## src/rtl/spi_mem_ctrl.sv

```systemverilog
// Host-side SPI master for the 32x8 SPI memory slave: one word per request, LSB first, owns slave reset.
// Optional feature: define SPI_MEM_CTRL_TIMEOUT_EN to abort a stalled WAIT after TIMEOUT cycles.
module spi_mem_ctrl #(
    parameter int unsigned TIMEOUT = 32
) (
    input  logic       clk,
    input  logic       reset,
    input  logic       req_valid,
    output logic       req_ready,
    input  logic       req_write,
    input  logic [4:0] req_addr,
    input  logic [7:0] req_wdata,
    output logic       rsp_valid,
    output logic [7:0] rsp_rdata,
    output logic       rsp_err,
    output logic       cs_n,
    output logic       sdo,
    input  logic       sdi,
    input  logic       s_ready,
    input  logic       s_op_done,
    output logic       s_rst,
    output logic [2:0] dbg_state
);

    // Host handshake: a request transfers on a clk edge with req_valid && req_ready; req_ready is
    // high only in IDLE and req_* are ignored after the transfer. rsp_valid is a one-cycle strobe, no back-pressure.
    localparam logic [2:0] ST_IDLE    = 3'd0;
    localparam logic [2:0] ST_CMD     = 3'd1;
    localparam logic [2:0] ST_SHIFT   = 3'd2;
    localparam logic [2:0] ST_WAIT    = 3'd3;
    localparam logic [2:0] ST_CAPTURE = 3'd4;
    localparam logic [2:0] ST_RECOVER = 3'd5;

    logic [2:0]  state;
    logic [15:0] frame;
    logic        is_write;
    logic [3:0]  bit_cnt;
    logic [3:0]  last_bit;
    logic [7:0]  cap;

`ifdef SPI_MEM_CTRL_TIMEOUT_EN
    localparam logic [7:0] WAIT_LAST = 8'(TIMEOUT - 1);
    logic [7:0] wait_cnt;
    logic       timed_out;
    logic       rsp_err_q;
    assign rsp_err = rsp_err_q;
`else
    assign rsp_err = 1'b0;
`endif

    assign dbg_state = state;
    assign last_bit  = is_write ? 4'd15 : 4'd7;

    always_ff @(posedge clk) begin
        if (reset) begin
            state     <= ST_IDLE;
            cs_n      <= 1'b1;
            sdo       <= 1'b0;
            s_rst     <= 1'b1;
            req_ready <= 1'b0;
            rsp_valid <= 1'b0;
            rsp_rdata <= 8'h00;
            frame     <= 16'h0000;
            is_write  <= 1'b0;
            bit_cnt   <= 4'd0;
            cap       <= 8'h00;
`ifdef SPI_MEM_CTRL_TIMEOUT_EN
            wait_cnt  <= 8'd0;
            timed_out <= 1'b0;
            rsp_err_q <= 1'b0;
`endif
        end else begin
            rsp_valid <= 1'b0;
            case (state)
                ST_IDLE: begin
                    s_rst <= 1'b0;
                    if (req_valid && req_ready) begin
                        req_ready <= 1'b0;
                        is_write  <= req_write;
                        frame     <= req_write ? {req_wdata, 3'b000, req_addr}
                                               : {8'h00, 3'b000, req_addr};
                        cs_n      <= 1'b0;
                        sdo       <= req_write;
                        bit_cnt   <= 4'd0;
                        state     <= ST_CMD;
                    end else begin
                        req_ready <= 1'b1;
                    end
                end
                // op stays on sdo for two cycles: slave sees select, then samples op
                ST_CMD: begin
                    if (bit_cnt == 4'd1) begin
                        sdo     <= frame[0];
                        frame   <= {1'b0, frame[15:1]};
                        bit_cnt <= 4'd0;
                        state   <= ST_SHIFT;
                    end else begin
                        bit_cnt <= bit_cnt + 4'd1;
                    end
                end
                ST_SHIFT: begin
                    if (bit_cnt == last_bit) begin
                        cs_n  <= 1'b1;
                        sdo   <= 1'b0;
                        state <= ST_WAIT;
`ifdef SPI_MEM_CTRL_TIMEOUT_EN
                        wait_cnt <= 8'd0;
`endif
                    end else begin
                        sdo     <= frame[0];
                        frame   <= {1'b0, frame[15:1]};
                        bit_cnt <= bit_cnt + 4'd1;
                    end
                end
                ST_WAIT: begin
                    if (is_write && s_op_done) begin
                        rsp_valid <= 1'b1;
                        rsp_rdata <= 8'h00;
                        req_ready <= 1'b1;
                        state     <= ST_IDLE;
`ifdef SPI_MEM_CTRL_TIMEOUT_EN
                        rsp_err_q <= 1'b0;
`endif
                    end else if (!is_write && s_ready) begin
                        bit_cnt <= 4'd0;
                        state   <= ST_CAPTURE;
                    end
`ifdef SPI_MEM_CTRL_TIMEOUT_EN
                    else if (wait_cnt == WAIT_LAST) begin
                        s_rst     <= 1'b1;
                        timed_out <= 1'b1;
                        state     <= ST_RECOVER;
                    end else begin
                        wait_cnt <= wait_cnt + 8'd1;
                    end
`endif
                end
                ST_CAPTURE: begin
                    cap     <= {sdi, cap[7:1]};
                    bit_cnt <= bit_cnt + 4'd1;
                    // slave parks after a read; pulse its reset while the last bit lands
                    if (bit_cnt == 4'd7) begin
                        s_rst <= 1'b1;
                        state <= ST_RECOVER;
                    end
                end
                ST_RECOVER: begin
                    s_rst     <= 1'b0;
                    rsp_valid <= 1'b1;
                    req_ready <= 1'b1;
                    state     <= ST_IDLE;
`ifdef SPI_MEM_CTRL_TIMEOUT_EN
                    rsp_rdata <= timed_out ? 8'h00 : cap;
                    rsp_err_q <= timed_out;
                    timed_out <= 1'b0;
`else
                    rsp_rdata <= cap;
`endif
                end
                default: state <= ST_IDLE;
            endcase
        end
    end

endmodule

```

## config.mk

```make
export PLATFORM = ihp-sg13g2
export DESIGN_NAME = spi_mem_ctrl
export DESIGN_NICKNAME = d
export VERILOG_FILES = /design/src/rtl/spi_mem_ctrl.sv
export SDC_FILE = /design/constraint.sdc
export NUM_CORES = 1
export LEC_CHECK = 0
export BUFFER_PORTS_ARGS = -buffer_cell sg13g2_buf_1
export CORE_MARGIN = 24
export CORE_UTILIZATION = 47
export CTS_BUF_LIST = sg13g2_buf_4 sg13g2_buf_8
export DETAILED_ROUTE_END_ITERATION = 10
export PLACE_DENSITY = 0.8
export SKIP_CTS_REPAIR_TIMING = 1
export SYNTH_ARGS = -nofsm -noshare
export SYNTH_HDL_FRONTEND = slang
export SYNTH_SLANG_ARGS = --single-unit
```

## constraint.sdc

```tcl
create_clock -name clk -period 1.1 [get_ports clk]
set_clock_uncertainty 0.1 [all_clocks]
set_input_delay 0.11 -clock clk [delete_from_list [all_inputs] [get_ports clk]]
set_output_delay 0.11 -clock clk [all_outputs]
set_load 0.05 [all_outputs]
```

==> results.py <==
metrics = {
    "cts": {
        "htreeDepth": 3,
        "cts-buffers-inserted": 9,
        "cts_tree": "built",
        "cts_num_sinks": 45,
        "clk_latency_ns": 0.23,
        "cts.clk_slew.worst_paths_ns": 0.05,
        "clockBufferDepth": 2,
        "cts-root-buf": "buf_4",
    },
    "grt": {
        "grt-ovfl-total": 0,
        "grt_max_degree": 9,
        "grtUsageTotal_pct": 5.66,
        "grt_pass1_vias": 2237,
        "grt_pass1_wl_um": 13600,
        "antenna_found_initial": 0,
    },
    "placed_design": {
        "io_buffers": 35,
        "dpl.cell_count": 403,
        "hpwl_um": 6730,
        "gp_congestion": 0.477,
    },
    "sta": {
        "finalCritPeriodShare_pct": 112,
        "finalHoldViolCount": 0,
        "drv_fanout": 0,
        "min_period_ns": 1.23,
        "setup_viol": 23,
        "rsz0062_at_grt": "true",
        "tns_ns": -2.11,
        "layout_setup_ws_ns": -0.134,
        "slew-limit-headroom_pct": 90.5,
        "worstMarginPinSlew_ns": 0.239,
        "drv_slew": 0,
        "clock.fmax_ghz": 0.811,
    },
    "finish": {
        "post-route-util_pct": 66.8,
        "drive_gt1_share_pct": 21.9,
        "nNetsFinal": 446,
        "area_growth_pct": 32.7,
        "n_antenna_cell": 0,
        "finalNonFillerCells": 430,
        "n_fill_cell": 444,
    },
    "job": {
        "maxCapViolCount": 0,
    },
    "worst_setup_path": {
        "worstSetupEndpointType": "flop",
        "critPathLaunchType": "flop",
        "cp_data_required_time_ns": 1.11,
        "path_common_cell": "buf_2",
        "critPathMaxStageDelay_ns": 0.21,
        "path_delay_family": "simple AND/OR/NAND/NOR gates",
        "slowest_stage": "dfrbpq_2",
        "critPathBufInv": 3,
        "cp.arrival_ns": 1.24,
        "crit_fanout": 7,
        "critical_path_class": "reg2reg",
        "cp_cell_sequence": "buf_2 > nor3_2 > nor2b_2 > a221oi_1 > buf_4 > buf_2 > or3_2 > a21oi_1",
    },
    "power_and_ir_drop": {
        "power.leakage_nw": 212,
        "p_per_area_nw_per_um2": 666,
        "ir_drop_v": 0.00725,
    },
    "outcome": {
        "status": "finished, violations left",
        "violations": "negative setup slack",
    },
    "floorplan": {
        "nWellTaps": 0,
        "coreArea_sq_um": 8750,
        "start_util_pct": 50.4,
        "die-area_sq_um": 21000,
        "pin_count": 37,
        "rows": 24,
        "die_x_um": 145,
        "dieHeight_um": 145,
    },
    "drt": {
        "num_vias": 2337,
        "firstDrtPassIters": 4,
        "wl_per_cell_um": 20.8,
        "wirelength_um": 8950,
        "drt_iter0_drc": 122,
        "drcViolationCount": 0,
        "ant_nets": 0,
        "vias_per_cell": 5.43,
    },
    "yosys": {
        "synth_area_sq_um": 4410,
        "yosysWarningCount": 1,
        "yosys-top-cells-area": "dfrbpq_1 50%, nand2_1 7.9%, a21oi_1 7.0%",
        "syn_inst": 274,
        "synth_top_area_share_pct": 50.0,
        "yosys_register_bits": 45,
        "synth.distinct_cells": 32,
        "yosysTopAreaCell": "dfrbpq_1",
        "avgSynthCellArea_sq_um": 16.1,
        "ys_seq_area_share_pct": 50.0,
        "synth_ff_type": "dfrbpq_1",
    },
    "hold_path": {
        "hold_class": "in2reg",
    },
}
[path summary, 6_finish.rpt]
| check | from | to | cells past startpoint | slack, ns |
|---|---|---|---|---|
| max | dbg_state[0]$_SDFFE_PP0P_ | frame[15]$_SDFFE_PP0P_ | 8 | -0.13 |
| min reg2reg | frame[8]$_SDFFE_PP0P_ | frame[8]$_SDFFE_PP0P_ | 2 | 0.20 |
| min | req_wdata[7] | frame[15]$_SDFFE_PP0P_ | 4 | 0.03 |
| max reg2reg | dbg_state[0]$_SDFFE_PP0P_ | frame[15]$_SDFFE_PP0P_ | 8 | -0.13 |
[where the power goes]
group	switching, mW	internal, mW
Combinational	0.421	0.393
Sequential	0.0439	2.33
Clock	0.388	0.318
[cell families (layout without fill, tap and decap cells)]
| group | count (synthesis) | count (layout) | synth area share (%) |
|---|---|---|---|
| compound gates | 69 | 69 | 15.9 |
| xor+xnor | 1 | 1 | 0.329 |
| buf+inv | 21 | 133 | 4.69 |
| flops | 45 | 45 | 50.0 |
| mux | 5 | 5 | 2.06 |
| other cells | 2 | 46 | 0.329 |
| simple gates | 131 | 131 | 26.6 |
[layer usage]
metal,wire length [um],up-vias,global-route usage [%]
Metal1,-,1230,-
Metal2,5030,1030,15.3
Metal3,3510,75,8.08
Metal4,409,2,0.193
Metal5,6,-,0
[sequential cells by signal (all words and copies together) (netlist names)]
name	count
bit_cnt	4
cap	8
cs_n	1
dbg_state	3
frame	16
is_write	1
req_ready	1
rsp_rdata	8
rsp_valid	1
s_rst	1
sdo	1
[stage by stage]
step | hold WS (ns) | worst slack, ns | total power [mW] | instance area [sq um]
2_1_floorplan | 0.116 | -0.104 | 2.91 | 4760
3_3_place_gp | 0.178 | -0.0831 | 3.08 | 5410
3_5_place_dp | 0.185 | -0.137 | 3.10 | 5410
4_1_cts | -0.0673 | -0.153 | 3.80 | 5580
5_1_grt | 0.00850 | -0.208 | 4.07 | 5850
6_report | 0.0299 | -0.134 | 3.89 | 5850
[Yosys cell counts (2+ instances only)]
cell	n
buf_1	12
dfrbpq_1	45
a221oi_1	3
buf_8	3
nand4_1	2
a22oi_1	10
nand3_1	2
a21oi_1	34
nor3_1	4
o21ai_1	11
and2_1	3
nor2b_1	5
nand2b_1	14
nand2_1	48
buf_2	2
mux2_1	5
inv_1	3
nor2_1	25
nor3_2	6
nand3b_1	9
a21o_1	10
nor2b_2	6
or2_1	3
[area by class of cell]
type                       instances  area (sq um)  share of cell area (%)
inverter                           3          20.0                   0.341
clock buffer                       9           131                    2.23
tie                               46           334                    5.71
timing repair buffer             115          1010                    17.3
sequential                        45          2220                    37.9
clock inverter                     6          32.7                   0.558
multi-input combinational        206          2100                    35.9
[tightest hold or removal path, delay by kind of cell]
family                 cells  cell delay [ns]
AO/OA/AOI/OAI              1             0.05
buffers and inverters      1             0.05
AND/OR/NAND/NOR            2             0.11
[layout by cell type, fill, tap and decap left out, types with 9 or more instances in the layout]
cell,count
nand2_1,39
buf_2,24
nand2_2,9
nor2_1,18
o21ai_1,11
a22oi_1,10
buf_1,80
nand3b_1,9
nand2b_1,11
dfrbpq_1,38
a21o_1,10
a21oi_1,26
a21oi_2,9
tiehi,45
buf_4,13
No activity file was read; power rests on OpenSTA's default activity.
